===== src/rtl/cla_pkg.sv =====
// Shared constants, result type and 4-bit carry-lookahead group helpers
// used by the pipelined carry-lookahead adder.
package cla_pkg;

  localparam int CLA_GROUP_W = 4;

  typedef struct packed {
    logic [CLA_GROUP_W-1:0] sum;
    logic                   cout;
    logic                   ovf;
  } cla_res_t;

  function automatic int cla_stages(input int width, input int seg_w);
    return width / seg_w;
  endfunction

  // Sum-only group, for groups whose carry-out is produced by the segment lookahead.
  function automatic logic [CLA_GROUP_W-1:0] cla_group_sum(
    input logic [CLA_GROUP_W-1:0] a,
    input logic [CLA_GROUP_W-1:0] b,
    input logic                   cin
  );
    logic [3:0] p;
    logic [2:0] g;
    logic [3:1] c;
    p    = a ^ b;
    g    = a[2:0] & b[2:0];
    c[1] = g[0] | (p[0] & cin);
    c[2] = g[1] | (p[1] & g[0]) | (p[1] & p[0] & cin);
    c[3] = g[2] | (p[2] & g[1]) | (p[2] & p[1] & g[0]) | (p[2] & p[1] & p[0] & cin);
    return p ^ {c[3:1], cin};
  endfunction

  function automatic cla_res_t cla_group(
    input logic [CLA_GROUP_W-1:0] a,
    input logic [CLA_GROUP_W-1:0] b,
    input logic                   cin
  );
    logic [3:0] p;
    logic [3:0] g;
    logic [4:1] c;
    cla_res_t   r;
    p    = a ^ b;
    g    = a & b;
    c[1] = g[0] | (p[0] & cin);
    c[2] = g[1] | (p[1] & g[0]) | (p[1] & p[0] & cin);
    c[3] = g[2] | (p[2] & g[1]) | (p[2] & p[1] & g[0]) | (p[2] & p[1] & p[0] & cin);
    c[4] = g[3] | (p[3] & g[2]) | (p[3] & p[2] & g[1]) | (p[3] & p[2] & p[1] & g[0])
         | (p[3] & p[2] & p[1] & p[0] & cin);
    r.sum  = p ^ {c[3:1], cin};
    r.cout = c[4];
    r.ovf  = c[3] ^ c[4];
    return r;
  endfunction

endpackage


===== src/rtl/cla_seg.sv =====
// Combinational SEG_W-bit carry-lookahead segment built from 4-bit groups with a
// second-level group generate/propagate lookahead; c_msb is the carry into the top bit.
module cla_seg
  import cla_pkg::*;
#(
  parameter int SEG_W = 8
) (
  input  logic [SEG_W-1:0] a,
  input  logic [SEG_W-1:0] b,
  input  logic             cin,
  output logic [SEG_W-1:0] sum,
  output logic             cout,
  output logic             c_msb
);

  localparam int GROUPS = SEG_W / CLA_GROUP_W;

  logic [GROUPS-1:0] grp_g;
  logic [GROUPS-1:0] grp_p;
  logic [GROUPS:0]   grp_c;

  for (genvar i = 0; i < GROUPS; i++) begin : g_grp
    localparam int LO = i * CLA_GROUP_W;
    logic [CLA_GROUP_W-1:0] ga, gb, p, g;

    assign ga = a[LO +: CLA_GROUP_W];
    assign gb = b[LO +: CLA_GROUP_W];
    assign p  = ga ^ gb;
    assign g  = ga & gb;
    assign grp_p[i] = &p;
    assign grp_g[i] = g[3] | (p[3] & g[2]) | (p[3] & p[2] & g[1]) | (p[3] & p[2] & p[1] & g[0]);

    if (i < GROUPS - 1) begin : g_low
      assign sum[LO +: CLA_GROUP_W] = cla_group_sum(ga, gb, grp_c[i]);
    end else begin : g_top
      cla_res_t res;
      assign res = cla_group(ga, gb, grp_c[i]);
      assign sum[LO +: CLA_GROUP_W] = res.sum;
      // ovf = c3 ^ c4 inside the group, so the carry into the top bit is ovf ^ cout.
      assign c_msb = res.ovf ^ res.cout;
    end
  end

  // NOTE: every variable written here gets a value on every path first, so no latch is inferred.
  always_comb begin
    logic c;
    logic prop;
    grp_c    = '0;
    grp_c[0] = cin;
    c        = 1'b0;
    prop     = 1'b1;
    for (int i = 0; i < GROUPS; i++) begin
      c    = 1'b0;
      prop = 1'b1;
      for (int j = i; j >= 0; j--) begin
        c    = c | (prop & grp_g[j]);
        prop = prop & grp_p[j];
      end
      grp_c[i+1] = c | (prop & cin);
    end
  end

  assign cout = grp_c[GROUPS];

endmodule


===== src/rtl/pipelined_cla_adder.sv =====
// Pipelined carry-lookahead adder, one SEG_W-bit segment per stage with registered carries.
// Define CLA_ADDSUB_EN to add the in_sub port and turn the block into an adder/subtractor.
module pipelined_cla_adder
  import cla_pkg::*;
#(
  parameter int WIDTH = 32,
  parameter int SEG_W = 8
) (
  input  logic             clk,
  input  logic             rst_n,
  input  logic             in_valid,
  output logic             in_ready,
  input  logic [WIDTH-1:0] in_a,
  input  logic [WIDTH-1:0] in_b,
  input  logic             in_cin,
`ifdef CLA_ADDSUB_EN
  input  logic             in_sub,
`endif
  output logic             out_valid,
  input  logic             out_ready,
  output logic [WIDTH-1:0] out_sum,
  output logic             out_cout,
  output logic             out_ovf
);

  localparam int STAGES = cla_stages(WIDTH, SEG_W);

  if ((WIDTH % SEG_W) != 0 || (SEG_W % CLA_GROUP_W) != 0) begin : g_param_check
    $error("pipelined_cla_adder: WIDTH=%0d must be a multiple of SEG_W=%0d, which must be a multiple of %0d",
           WIDTH, SEG_W, CLA_GROUP_W);
  end

  logic             adv;
  logic [WIDTH-1:0] eff_b;
  logic             eff_cin;

`ifdef CLA_ADDSUB_EN
  // Inverting b here lets the subtract select ride along with the skewed operand bits.
  assign eff_b   = in_b ^ {WIDTH{in_sub}};
  assign eff_cin = in_cin ^ in_sub;
`else
  assign eff_b   = in_b;
  assign eff_cin = in_cin;
`endif

  assign adv      = !out_valid || out_ready;
  assign in_ready = adv;

  for (genvar k = 0; k < STAGES; k++) begin : g_stage
    localparam int LO = k * SEG_W;
    localparam int HI = LO + SEG_W - 1;

    logic [WIDTH-1:LO] op_a, op_b;
    logic              prev_valid;
    logic              seg_cin, seg_cout, seg_c_msb;
    logic [SEG_W-1:0]  seg_sum;
    logic [HI:0]       sum_d, sum_q;
    logic              valid_q, carry_q;

    if (k == 0) begin : g_head
      assign op_a       = in_a;
      assign op_b       = eff_b;
      assign seg_cin    = eff_cin;
      assign prev_valid = in_valid;
      assign sum_d      = seg_sum;
    end else begin : g_body
      assign op_a       = g_stage[k-1].g_skew.a_q;
      assign op_b       = g_stage[k-1].g_skew.b_q;
      assign seg_cin    = g_stage[k-1].carry_q;
      assign prev_valid = g_stage[k-1].valid_q;
      assign sum_d      = {seg_sum, g_stage[k-1].sum_q};
    end

    cla_seg #(.SEG_W(SEG_W)) u_seg (
      .a     (op_a[HI:LO]),
      .b     (op_b[HI:LO]),
      .cin   (seg_cin),
      .sum   (seg_sum),
      .cout  (seg_cout),
      .c_msb (seg_c_msb)
    );

    // NOTE: sequential state uses non-blocking assignments so every stage samples the
    // previous stage's pre-edge value; datapath registers are reset too so out_sum reads 0.
    always_ff @(posedge clk or negedge rst_n) begin
      if (!rst_n) begin
        valid_q <= 1'b0;
        carry_q <= 1'b0;
        sum_q   <= '0;
      end else if (adv) begin
        valid_q <= prev_valid;
        if (prev_valid) begin
          carry_q <= seg_cout;
          sum_q   <= sum_d;
        end
      end
    end

    if (k < STAGES - 1) begin : g_skew
      logic [WIDTH-1:HI+1] a_q, b_q;
      logic                unused_c_msb;

      assign unused_c_msb = seg_c_msb;

      always_ff @(posedge clk or negedge rst_n) begin
        if (!rst_n) begin
          a_q <= '0;
          b_q <= '0;
        end else if (adv && prev_valid) begin
          a_q <= op_a[WIDTH-1:HI+1];
          b_q <= op_b[WIDTH-1:HI+1];
        end
      end
    end else begin : g_tail
      logic ovf_q;

      always_ff @(posedge clk or negedge rst_n) begin
        if (!rst_n) begin
          ovf_q <= 1'b0;
        end else if (adv && prev_valid) begin
          ovf_q <= seg_c_msb ^ seg_cout;
        end
      end
    end
  end

  assign out_valid = g_stage[STAGES-1].valid_q;
  assign out_sum   = g_stage[STAGES-1].sum_q;
  assign out_cout  = g_stage[STAGES-1].carry_q;
  assign out_ovf   = g_stage[STAGES-1].g_tail.ovf_q;

endmodule


===== config.mk =====
export PLATFORM = asap7
export DESIGN_NAME = pipelined_cla_adder
export DESIGN_NICKNAME = d
export VERILOG_FILES = /design/src/rtl/cla_pkg.sv /design/src/rtl/cla_seg.sv /design/src/rtl/pipelined_cla_adder.sv
export SDC_FILE = /design/constraint.sdc
export NUM_CORES = 1
export LEC_CHECK = 0
export BUFFER_PORTS_ARGS = -buffer_cell BUFx4_ASAP7_75t_R
export CORE_UTILIZATION = 54
export CORNER = TC
export CTS_CLUSTER_DIAMETER = 15
export CTS_CLUSTER_SIZE = 20
export DETAILED_ROUTE_END_ITERATION = 8
export PLACE_DENSITY_LB_ADDON = 0.1
export RECOVER_POWER = 100
export SLEW_MARGIN = 10
export SYNTH_ARGS = -nofsm -noshare
export SYNTH_HDL_FRONTEND = slang
export SYNTH_SLANG_ARGS = --single-unit

===== constraint.sdc =====
# times in ps, capacitances in fF
create_clock -name clk -period 385 [get_ports clk]
set_clock_uncertainty 20 [all_clocks]
set_input_delay 38.5 -clock clk [delete_from_list [all_inputs] [get_ports clk]]
set_output_delay 38.5 -clock clk [all_outputs]
set_load 10 [all_outputs]

# Word-level counts from Yosys, hierarchy flattened
# Cells that the tools add are included.
[word_totals]
ff_bits = 185
in_bits = 69
out_inout_bits = 36
wordCells = 283
[classes]
bitwise = 246
n_reduce_logical = 18
[op_table]
columns = ["operator", "n"]
rows = [
  ["$and A1 B1 Y1", 130],
  ["$or A1 B1 Y1", 85],
  ["$xor A4 B4 Y4", 16],
  ["$and A4 B4 Y4", 8],
  ["$reduce_and A4 Y1", 8],
  ["$and A3 B3 Y3", 4],
  ["$reduce_and A2 Y1", 4],
  ["$logic_and A1 B1 Y1", 4],
  ["$xor A1 B1 Y1", 3],
  ["$logic_not A1 Y1", 1],
  ["$logic_or A1 B1 Y1", 1],
]

# Depth between registers and ports, before layout
# Gate-level depths: netlist (run 1).
[depth]
ltp_word = 11
ltp_mapped = 8
depth_no_buf = 8

# Hierarchy
# A second synthesis (run 1) with hierarchy kept.
[unflattened]
cells_unflattened = 945
area_unflattened_um2 = 143.482
[by_module_without_submodules]
columns = ["mod", "n_inst", "cells_each", "area_per_inst_um2", "seq_area_each_um2"]
rows = [
  ["pipelined_cla_adder", 1, 717, 116.713, 70.130],
  ["cla_seg", 4, 57, 6.692, 0.000],
]

# Worst setup path before layout (run 1)
# No wires, ideal clock.
[synth_timing]
kind = "reg-to-reg"
start = "reg g_stage[0].g_skew.b_q[10] (netlist name)"
end = "reg g_stage[1].sum_q[13]"
setup_ps = 19.2
t_arrival_ps = 260.8
slack_ps = 85.0
path_stages_with_launch = 8
period_less_slack_ps = 300.0
cell_sequence = "DFFASRHQNx1 > OA211x2 > AO21x1 > OR2x2 > BUFx2 > FAx1 > XOR2x2 > AO21x1"
[synth_via]
elab_chain_cells = 9
word_cells_on_any_way = 16
[synth_rtl]
columns = ["element", "line_no", "text"]
rows = [
  ["from (decl)", "pipelined_cla_adder.sv:100", "logic [WIDTH-1:HI+1] a_q, b_q;"],
  ["from (signal assigned)", "pipelined_cla_adder.sv:111", "b_q <= op_b[WIDTH-1:HI+1];"],
  ["$and A4 B4 Y4 / $xor A4 B4 Y4 (equally long branches)", "cla_seg.sv:29, cla_seg.sv:28", ""],
  ["$and A1 B1 Y1", "cla_seg.sv:31", "assign grp_g[i] = g[3] | (p[3] & g[2]) | (p[3] & p[2] & g[1]) | (p[3] & p[2] & p[1] & g[0]);"],
  ["$or A1 B1 Y1 / $and A1 B1 Y1 (equally long branches) (2 in a row)", "cla_seg.sv:31", ""],
  ["$or A1 B1 Y1", "cla_seg.sv:31", ""],
  ["$or A1 B1 Y1 *", "cla_seg.sv:59", "grp_c[i+1] = c | (prop & cin);"],
  ["$and A1 B1 Y1 *", "cla_pkg.sv:45", "c[1] = g[0] | (p[0] & cin);"],
  ["$or A1 B1 Y1 *", "cla_pkg.sv:45", ""],
  ["$xor A4 B4 Y4 *", "cla_pkg.sv:50", "r.sum = p ^ {c[3:1], cin};"],
  ["to (signal assigned)", "pipelined_cla_adder.sv:94", "sum_q <= sum_d;"],
  ["to (decl)", "pipelined_cla_adder.sv:57", "logic [HI:0] sum_d, sum_q;"],
]
# Mark *: on every way between the ends. The rest lies on a longest branch, timed or not.
# A chain may end at the register's enable or synchronous reset.

# Final worst setup path (run 1)
[layout_timing]
start = "reg g_stage[3].valid_q (netlist: out_valid)"
end = "out in_ready"
[layout_via]
elab_chain_cells = 2
[layout_rtl]
columns = ["element", "line_no", "text"]
rows = [
  ["from (decl)", "pipelined_cla_adder.sv:58", "logic valid_q, carry_q;"],
  ["from (signal assigned)", "pipelined_cla_adder.sv:91", "valid_q <= prev_valid;"],
  ["$logic_not A1 Y1", "pipelined_cla_adder.sv:46", "assign adv = !out_valid || out_ready;"],
  ["$logic_or A1 B1 Y1", "pipelined_cla_adder.sv:46", ""],
  ["to (decl)", "pipelined_cla_adder.sv:12", "output logic in_ready,"],
]
# No other way between the ends.

==> results.ini, run 1 <==
[routing]
drc_errors = 0
totalWireLength_um = 2210
ant_nets = 0
wire_per_inst_um = 1.61
drtIter0Drc = 232
vias = 8491
routed_via_density = 6.21
drt_first_pass_iters = 4

[setup_path]
crit_buf_inv = 3
cp.required_ps = 327
worstSetupEndpointType = output port
critPathLaunchType = register
crit_path_start = out_valid$_DFFE_PN0P_
critPathMaxStageDelay_ps = 67
critical-path-top-delay-family = buffers and inverters
arrival_ps = 306
path_max_fanout = 40
r2r-start = out_valid$_DFFE_PN0P_
crit_chain = NOR2x2 -> INVx2 -> BUFx6f -> BUFx4
crit_type = reg2out
slowest_stage = DFFASRHQNx1

[power]
switching_share_pct = 39.6
p_total_mw = 3.05
internal_power_mw = 1.84
clkPwrFrac_pct = 13.9
peakVddDrop_mv = 7.02
p_leak_nw = 108
power_switching_mw = 1.21
power_frac_comb_pct = 48.1
seqPwrFrac_pct = 38.1
p_per_area_nw_per_um2 = 18200

[clock_tree]
cts_setup_buffers = 0
tritoncts = done
root_buffer = BUFx4
htreeDepth = 4
clock_sinks = 185
cts_buffers = 17
clk_path_buf_depth = 2
insertion_delay_ps = 86
clk_pin_slew_ps = 18

[cells_and_area]
fin_nets = 1321
final_area_um2 = 168
areaGrowthSynthToFinish_pct = 27.0
multi_input_area_um2 = 56.3
drive_gt1_share_pct = 38.7
diodes = 0
seq_area_um2 = 70.1
n_fill_cell = 1280

[sta]
fin_setup_tns_ps = 0
max_freq_mhz = 2740
grt_setup_unrepaired = no
setup_viol = 0
finalHoldViolCount = 0
min_period_ps = 365
relSlewSlack_pct = -37.9
post-route-period-util_pct = 94.7
final_max_slew_viol_count = 98
worst_slew_pin_slew_ps = 441

[die]
die_x_um = 17.6
core_area_um2 = 240
dieArea_um2 = 311
die_y_um = 17.6
num_rows = 57
start_util_pct = 55.0
io_pins = 105

[min_path]
holdCritPathClass = in2reg
min-delay-start = in_valid

[synth]
synthCells = 803
synth_async_sr_flop_share_pct = 100
yosysTopAreaCell = DFFASRHQNx1
synth_flop_cell = DFFASRHQNx1
synth_cell_types = 41
ys_warn_count = 1
syn-mean-instance-area_um2 = 0.164
ys_seq_elements = 185
netlist_area_um2 = 132
netlist.area_leader.share_pct = 53.1
yosysSeqAreaShare_pct = 53.1
netlist_top_cells_area = DFFASRHQNx1 53%, AOI21x1 6.3%, AO21x1 4.8%

[global_routing]
grt_remaining_overflow = 0
grtUsageTotal_pct = 9.17
grt_max_degree = 98
grt_first_pass_wirelength_um = 3770
first_global_vias = 8000

[place]
hpwl_um = 1500
gp_congestion = 0.536
port_buffers = 104
dpl_cell_area_um2 = 152

[run_status]
violations = max-slew violations
outcome = finished, violations left

[flow_run]
max-cap-violations = 0

==> cell type report <==
class / instances / share of cell area [%]
Inverter: 52 / 1.37
Multi-Input combinational cell: 523 / 33.6
Sequential cell: 185 / 41.8
Timing Repair Buffer: 277 / 13.4
Tie cell: 185 / 4.83
Clock buffer: 19 / 2.10
Clock inverter: 12 / 0.931
Tap cell: 114 / 1.98
==> cell usage after synthesis, types with 17 or more instances <==
| library cell | n |
|---|---|
| AND2x2 | 48 |
| AND3x1 | 45 |
| AO21x1 | 73 |
| AOI21x1 | 71 |
| BUFx2 | 38 |
| DFFASRHQNx1 | 185 |
| INVx1 | 51 |
| NAND2x1 | 50 |
| NOR2x1 | 68 |
| OA21x2 | 39 |
| XNOR2x2 | 17 |
| XOR2x2 | 25 |
==> logic make-up (layout without fill, tap and decap cells) <==
logic type	after synthesis	after routing	share of synthesized area [%]
fa+ha+maj	27	27	3.29
compound gates	217	217	18.1
flops	185	185	53.1
other cells	1	185	0.0331
buf+inv	94	360	4.12
xor+xnor	45	45	5.50
simple gates	234	234	15.8
==> stage by stage <==
step / std cells / util (%) / hold WS [ps] / setup WS, ps
after floorplan: 987 / - / -2.66 / 85.0
after global placement: 1174 / 63.4 / 29.2 / 81.3
after detailed placement: 1174 / 63.4 / 29.2 / 77.5
after CTS: 1367 / 70.4 / 3.62 / 2.78
after global routing: 1367 / 69.8 / 1.53 / 4.81
final: 1367 / 69.8 / 5.65 / 20.3
==> metal layers <==
metal	wire, um	part of all wire, %	vias up	GRT usage (%)
M7	0	0	-	0
M6	0	0	0	0
M5	53	2.4	0	1.96
M4	198	9.0	50	2.86
M3	1000	45	398	16.5
M2	952	43	4719	24.4
M1	-	-	3324	-
==> sequential cells by signal (all words and copies together), names as in the netlist <==
register,count
g_stage.g_skew.a_q,48
g_stage.sum_q,48
g_stage.valid_q,3
out_cout,1
g_stage.g_skew.b_q,48
out_valid,1
g_stage.carry_q,3
out_sum,32
out_ovf,1
==> cells in the final DEF (no fill, tap or decap), types with 10 or more instances in the layout <==
cell type and count:
DFFASRHQNx1 185, AOI21x1 71, TIEHIx1 185, OA21x2 39, INVx1 51, NOR2x1 68
XNOR2x2 17, MAJx2 16, BUFx10 16, OR2x2 10, BUFx4 70, NAND2x1 51
FAx1 11, AND2x2 48, BUFx2 206, AO21x1 73, XOR2x2 25, AND3x1 45
==> worst register-to-register path: stages, from the launching register on <==
cell and delay, ps:
DFFASRHQNx1 67, NOR2x2 28, INVx2 30, AND2x2 31, BUFx3 79, NOR2x1 54
AO21x1 27, BUFx2 20
==> power groups by stage <==
stage	clock network [mW]	logic [mW]	registers, mW
after CTS	0.426	1.51	1.16
after global routing	0.441	1.54	1.18
final	0.423	1.47	1.16
after floorplan	0	1.26	1.14
after detailed placement	0	1.44	1.17
after global placement	0	1.43	1.17
==> what timing repair did <==
| item | CTS | global route |
|---|---|---|
| resized for setup | 3 | 1 |
| setup endpoints to repair | 1 | 1 |
| hold buffers | 162 | 0 |
| endpoints found under the hold margin | 91 | 0 |
==> path summary, 6_finish.rpt <==
check / cells past startpoint / to / slack [ps]
worst max-delay path: 4 / in_ready / 20
max in group asynchronous: 5 / g_stage[2].sum_q[23]$_DFFE_PN0P_ / 143
min in group asynchronous: 5 / g_stage[0].g_skew.a_q[30]$_DFFE_PN0P_ / 24
worst max register to register: 7 / g_stage[0].g_skew.a_q[8]$_DFFE_PN0P_ / 24
worst min-delay path: 4 / g_stage[0].carry_q$_DFFE_PN0P_ / 6
worst min register to register: 1 / g_stage[1].g_skew.a_q[26]$_DFFE_PN0P_ / 38
Note: power is estimated with default switching activity, not from simulation.
==> inputs of run 2 (changes only) <==
==> constraint.sdc (replaced) <==
# times in ps, capacitances in fF
create_clock -name clk -period 385 [get_ports clk]
set_clock_uncertainty 20 [all_clocks]
set_input_delay 0 -clock clk [delete_from_list [all_inputs] [get_ports clk]]
set_output_delay 0 -clock clk [all_outputs]
set_load 10 [all_outputs]
==> results.ini, run 2 (synthesis gave the netlist of run 1 again) <==
[setup_path]
cp.required_ps = 444  ; +118 ps
arrival_ps = 429  ; +123 ps
crit_buf_inv = 3  ; unchanged
crit_chain = NOR2x2 -> INVx2 -> AND2x2 -> BUFx3 -> NOR2x1 -> AO21x1 -> BUFx2
crit_type = reg2reg
critical-path-top-delay-family = buffers and inverters
path_max_fanout = 55  ; +38%
worstSetupEndpointType = register
slowest_stage = BUFx3
critPathLaunchType = register
critPathMaxStageDelay_ps = 76  ; +8 ps

[routing]
wire_per_inst_um = 1.75  ; +8.5%
drtIter0Drc = 278  ; +20%
vias = 9553  ; +13%
totalWireLength_um = 2640  ; +20%
drc_errors = 0  ; unchanged
drt_first_pass_iters = 4  ; unchanged
ant_nets = 0  ; unchanged
routed_via_density = 6.33  ; +1.9%

[sta]
min_period_ps = 370  ; +5.67 ps
worst_slew_pin_slew_ps = 464  ; +22.4 ps
final_max_slew_viol_count = 87  ; -11%
fin_setup_tns_ps = 0  ; unchanged
layout_setup_ws_ps = 14.6  ; -5.67 ps
max_freq_mhz = 2700  ; -1.5%
post-route-period-util_pct = 96.2  ; +1.5 points
setup_viol = 0  ; unchanged
relSlewSlack_pct = -44.9  ; -7.0 points
finalHoldViolCount = 0  ; unchanged
fin_hold_ws_ps = 2.97  ; -2.67 ps
grt_setup_unrepaired = no

[global_routing]
grt_first_pass_wirelength_um = 4070  ; +8.1%
grtUsageTotal_pct = 10.0  ; +0.85 points
grt_max_degree = 87  ; -11%
first_global_vias = 8532  ; +6.7%
grt_remaining_overflow = 0  ; unchanged

[power]
seqPwrFrac_pct = 37.2  ; -0.9 points
power_frac_comb_pct = 48.6  ; +0.5 points
switching_share_pct = 39.6  ; about the same
p_leak_nw = 118  ; +9.3%
clkPwrFrac_pct = 14.2  ; +0.3 points
p_per_area_nw_per_um2 = 17500  ; -3.7%
peakVddDrop_mv = 7.01  ; -0.13%
power_switching_mw = 1.23  ; +2.1%
internal_power_mw = 1.88  ; +2.2%

[die]
num_rows = 57  ; unchanged
io_pins = 105  ; unchanged
core_area_um2 = 240  ; unchanged
start_util_pct = 55.0  ; unchanged
die_y_um = 17.6  ; unchanged
die_x_um = 17.6  ; unchanged
dieArea_um2 = 311  ; unchanged

[cells_and_area]
n_fill_cell = 1149  ; -10%
final_cell_mix = 348 x BUFx2, 185 x DFFASRHQNx1, 185 x TIEHIx1
layout.core_utilization_pct = 74.1  ; +4.3 points
drive_gt1_share_pct = 44.9  ; +6.2 points
areaGrowthSynthToFinish_pct = 34.8
diodes = 0  ; unchanged
fin_nets = 1464  ; +11%
largest_registers = g_stage.g_skew.a_q (48), g_stage.g_skew.b_q (48), g_stage.sum_q (48)
layout_commonest_cell = BUFx2

[clock_tree]
clock_sinks = 185  ; unchanged
insertion_delay_ps = 88  ; +2 ps
htreeDepth = 4  ; unchanged
tritoncts = done
root_buffer = BUFx4
clk_path_buf_depth = 2  ; unchanged
cts_buffers = 17  ; unchanged
clk_pin_slew_ps = 21  ; +3 ps

[place]
hpwl_um = 1540  ; +2.9%
preCtsSetupSlack_ps = 79.8  ; +2.31 ps
gp_congestion = 0.537  ; +0.17%
port_buffers = 104  ; unchanged

[min_path]
holdCritPathClass = in2reg

[flow_run]
max-cap-violations = 0  ; unchanged

[run_status]
violations = max-slew violations
outcome = finished, violations left

run 2: worst min-delay path, cell delays in order:
cell	delay (ps)
BUFx2	15
BUFx2	17
BUFx2	17
BUFx4	24
BUFx2	18
AO21x1	19
BUFx2	17
run 2: cell type report:
cell class | count | area, um2 | area share (%)
multi-input combinational | 523 | 56.3 | 31.7
tap | 114 | 3.32 | 1.87
timing repair buffer | 420 | 32.7 | 18.4
inverter | 52 | 2.29 | 1.29
sequential | 185 | 70.1 | 39.4
clock buffer | 19 | 3.78 | 2.12
clock inverter | 11 | 1.30 | 0.729
tie | 185 | 8.09 | 4.55
run 2: stage by stage:
step / instances / power, mW / instance area, um2
2_1_floorplan: 987 / 2.40 / 140
3_3_place_gp: 1177 / 2.60 / 152
3_5_place_dp: 1177 / 2.62 / 152
4_1_cts: 1450 / 3.14 / 175
5_1_grt: 1509 / 3.22 / 178
6_report: 1509 / 3.12 / 178
run 2: worst paths after layout:
kind	start	slack, ps	cells past startpoint	end
hold / removal	in_b[8]	3	7	g_stage[0].g_skew.b_q[8]$_DFFE_PN0P_
max in group asynchronous	rst_n	155	7	g_stage[1].g_skew.a_q[16]$_DFFE_PN0P_
min in group asynchronous	rst_n	12	7	g_stage[2].g_skew.b_q[31]$_DFFE_PN0P_
hold reg to reg	g_stage[1].g_skew.b_q[30]$_DFFE_PN0P_	37	1	g_stage[1].g_skew.b_q[30]$_DFFE_PN0P_
setup reg to reg	out_valid$_DFFE_PN0P_	15	7	g_stage[0].g_skew.a_q[31]$_DFFE_PN0P_
setup / recovery	out_valid$_DFFE_PN0P_	15	7	g_stage[0].g_skew.a_q[31]$_DFFE_PN0P_
run 2: what timing repair did:
action,in CTS,in global routing
setup endpoints to repair,0,0
hold endpoints to repair,249,31
hold buffers,243,59
setup buffers,0,0
run 2: routing by layer:
metal	GRT usage, %	share of wire (%)	wire [um]
M4	2.65	10	267
M2	25.4	38	992
M5	2.34	2.4	63
M7	0	0	0
M3	19.2	50	1320
M6	0	0	0
run 2: power groups by stage:
stage          Clock [mW]  Combinational [mW]  Sequential (mW)
6_report            0.442                1.51             1.16
2_1_floorplan           0                1.26             1.14
3_3_place_gp            0                1.43             1.17
3_5_place_dp            0                1.45             1.17
4_1_cts             0.443                1.53             1.16
5_1_grt             0.461                1.58             1.18
==> inputs of run 3 (changes only) <==
- ABC_AREA: not set -> 1
==> results.ini, run 3 <==
[clock_tree]
clock_sinks = 185  ; unchanged
clk_path_buf_depth = 2  ; unchanged
clk_pin_slew_ps = 20  ; about the same
cts_setup_buffers = 0  ; unchanged
htreeDepth = 4  ; unchanged
tritoncts = done
cts_buffers = 17  ; unchanged
cts_hold_buffers = 263  ; +8.2%
root_buffer = BUFx4
insertion_delay_ps = 88  ; about the same

[routing]
drtIter0Drc = 212  ; -24%
drc_errors = 0  ; unchanged
wire_per_inst_um = 1.57  ; -10%
drt_first_pass_iters = 4  ; unchanged
ant_nets = 0  ; unchanged
routed_via_density = 5.87  ; -7.3%
vias = 9468  ; -0.89%
totalWireLength_um = 2540  ; -4.0%

[sta]
fin_setup_tns_ps = 0  ; unchanged
finalHoldViolCount = 0  ; unchanged
post-route-period-util_pct = 89.8  ; -6.4 points
worst_slew_pin_slew_ps = 295  ; -168 ps
setup_viol = 0  ; unchanged
grt_setup_unrepaired = no
max_freq_mhz = 2890  ; +7.2%
final_max_slew_viol_count = 0  ; -100%
relSlewSlack_pct = 7.73  ; +53 points
min_period_ps = 346  ; -24.7 ps

[global_routing]
first_global_vias = 8819  ; +3.4%
grtUsageTotal_pct = 9.54  ; -0.47 points
grt_first_pass_wirelength_um = 4090  ; +0.54%
grt_remaining_overflow = 0  ; unchanged
grt_max_degree = 70  ; -20%

[synth]
synth_cell_types = 32  ; -22%
synth_comb_area_leader = simple AND/OR/NAND/NOR gates
ys_seq_elements = 185  ; unchanged
netlist.area_leader.share_pct = 52.0  ; -1.2 points
syn-mean-instance-area_um2 = 0.150  ; -8.5%
ys_warn_count = 1  ; unchanged
synth_async_sr_flop_share_pct = 100  ; unchanged
yosysMostFrequentCell = DFFASRHQNx1
synth_compound_area_share_pct = 17.0  ; -1.1 points
synth_fa_ha_area_share_pct = 2.05  ; -1.2 points
synth_flop_cell = DFFASRHQNx1
synthCells = 897  ; +12%
yosysTopAreaCell = DFFASRHQNx1
yosysSeqAreaShare_pct = 52.0  ; -1.2 points
yosys.area_share.xor_xnor_pct = 5.01  ; -0.49 points
netlist_area_um2 = 135  ; +2.3%
netlist_top_cells_area = DFFASRHQNx1 52%, NOR2x1 9.6%, AO21x1 8.0%
synth-simple-area-share_pct = 17.4  ; +1.7 points
synth_common_cells = 185 x DFFASRHQNx1, 148 x NOR2x1, 124 x AO21x1

[setup_path]
cp.required_ps = 429  ; -15 ps
r2r-start = out_valid$_DFFE_PN0P_
rrSetupSlack_ps = 39  ; +25 ps
reg2reg_depth = 6  ; -1
crit_type = reg2reg
arrival_ps = 390  ; -39 ps
critPathLaunchType = register
reg2reg_to = g_stage[2].sum_q[20]$_DFFE_PN0P_
path_max_fanout = 25  ; -55%
worstSetupEndpointType = register

[die]
die_y_um = 17.8  ; +0.99%
io_pins = 105  ; unchanged
num_rows = 58  ; +1.8%
dieArea_um2 = 317  ; +2.0%
core_area_um2 = 247  ; +2.8%
start_util_pct = 54.7  ; -0.30 points
die_x_um = 17.8  ; +0.99%

[cells_and_area]
areaGrowthSynthToFinish_pct = 34.9  ; about the same
drive_gt1_share_pct = 37.8  ; -7.1 points
diodes = 0  ; unchanged
largest_registers = g_stage.g_skew.a_q (48), g_stage.g_skew.b_q (48), g_stage.sum_q (48)
final_cell_mix = 351 x BUFx2, 185 x DFFASRHQNx1, 185 x TIEHIx1
fin_nets = 1564  ; +6.8%
layout_commonest_cell = BUFx2

[place]
port_buffers = 104  ; unchanged
hpwl_um = 1530  ; -0.97%
gp_congestion = 0.543  ; +1.2%

[min_path]
holdCritPathClass = in2reg
holdPathEnd = g_stage[0].carry_q$_DFFE_PN0P_
hold_depth = 6  ; -1
min-delay-start = in_b[7]

[run_status]
outcome = complete, no violations

[power]
p_per_area_nw_per_um2 = 17100  ; -2.2%
peakVddDrop_mv = 7.96  ; +13%
p_total_mw = 3.12  ; about the same
p_leak_nw = 117  ; -0.92%

[flow_run]
max-cap-violations = 0  ; unchanged

==> run 3: changes by cell type in the layout (fill, tap and decap cells not counted), sizes merged, moves of 33 or more <==
| cell | before | now |
|---|---|---|
| NOR2 | 69 | 151 |
| INV | 62 | 133 |
| AO21 | 73 | 125 |
| AND3 | 45 | 3 |
| AOI21 | 71 | 30 |
| OAI21 | 6 | 39 |
==> run 3: layout make-up <==
| type | instances | area (um2) |
|---|---|---|
| Clock buffer | 17 | 3.37 |
| Clock inverter | 15 | 2.51 |
| Fill cell | 1188 | 64.9 |
| Inverter | 122 | 5.41 |
| Multi-Input combinational cell | 548 | 55.9 |
| Sequential cell | 185 | 70.1 |
| Tap cell | 116 | 3.38 |
| Tie cell | 185 | 8.09 |
| Timing Repair Buffer | 425 | 33.3 |
==> run 3: cells by family (layout without fill, tap and decap cells) <==
group,after synthesis,in the layout
buffers and inverters,163,579
flip-flops,185,185
AO/OA/AOI/OAI,231,231
other,1,185
adder cells (fa/ha/maj),15,15
XOR/XNOR,42,42
AND/OR/NAND/NOR,260,260
==> run 3: worst max path at each step <==
stage               slack, ps                                   from  cells after the start                               end
floorplan                  88  g_stage[2].g_skew.b_q[26]$_DFFE_PN0P_                      7           out_sum[29]$_DFFE_PN0P_
global placement           78                  out_valid$_DFFE_PN0P_                      5    g_stage[1].carry_q$_DFFE_PN0P_
detailed placement         74                  out_valid$_DFFE_PN0P_                      5    g_stage[1].carry_q$_DFFE_PN0P_
CTS                        55                  out_valid$_DFFE_PN0P_                      6    g_stage[2].carry_q$_DFFE_PN0P_
global route               21                  out_valid$_DFFE_PN0P_                      5           out_sum[30]$_DFFE_PN0P_
finish                     39                  out_valid$_DFFE_PN0P_                      6  g_stage[2].sum_q[20]$_DFFE_PN0P_
==> run 3: routing by layer <==
layer / global-route usage [%] / share of wire [%] / up-vias / wire (um)
M2: 23.3 / 39 / 5148 / 981
M6: 0 / 0 / 0 / 0
M3: 19.0 / 52 / 487 / 1310
M5: 1.97 / 2.2 / 0 / 56
M4: 2.75 / 7.6 / 66 / 193
M1: - / - / 3767 / -
M7: 0 / 0 / - / 0
==> run 3: power breakdown <==
group	internal, mW	leakage, nW	switching [mW]	total, mW
clock network	0.208	7.13	0.239	0.447
registers	0.893	31.9	0.216	1.11
logic	0.699	78.4	0.863	1.56
==> run 3: critical path, cell delays in order, from the launching register on <==
cell and delay (ps):
DFFASRHQNx1 64, NOR2x1 42, BUFx2 47, NOR2x1 32
BUFx2 66, NOR2x1 24, AO21x1 20
==> run 3: stage by stage <==
stage / area, um2 / hold slack (ps) / util [%] / std cells / setup slack [ps]
after floorplan: 143 / -41.2 / - / 1081 / 88.1
after global placement: 155 / 7.60 / 62.9 / 1273 / 78.1
after detailed placement: 155 / 7.13 / 62.9 / 1273 / 74.1
after CTS: 180 / -29.1 / 73.1 / 1568 / 55.0
after global routing: 182 / 0.0218 / 73.7 / 1613 / 20.9
final: 182 / 1.55 / 73.7 / 1613 / 39.4
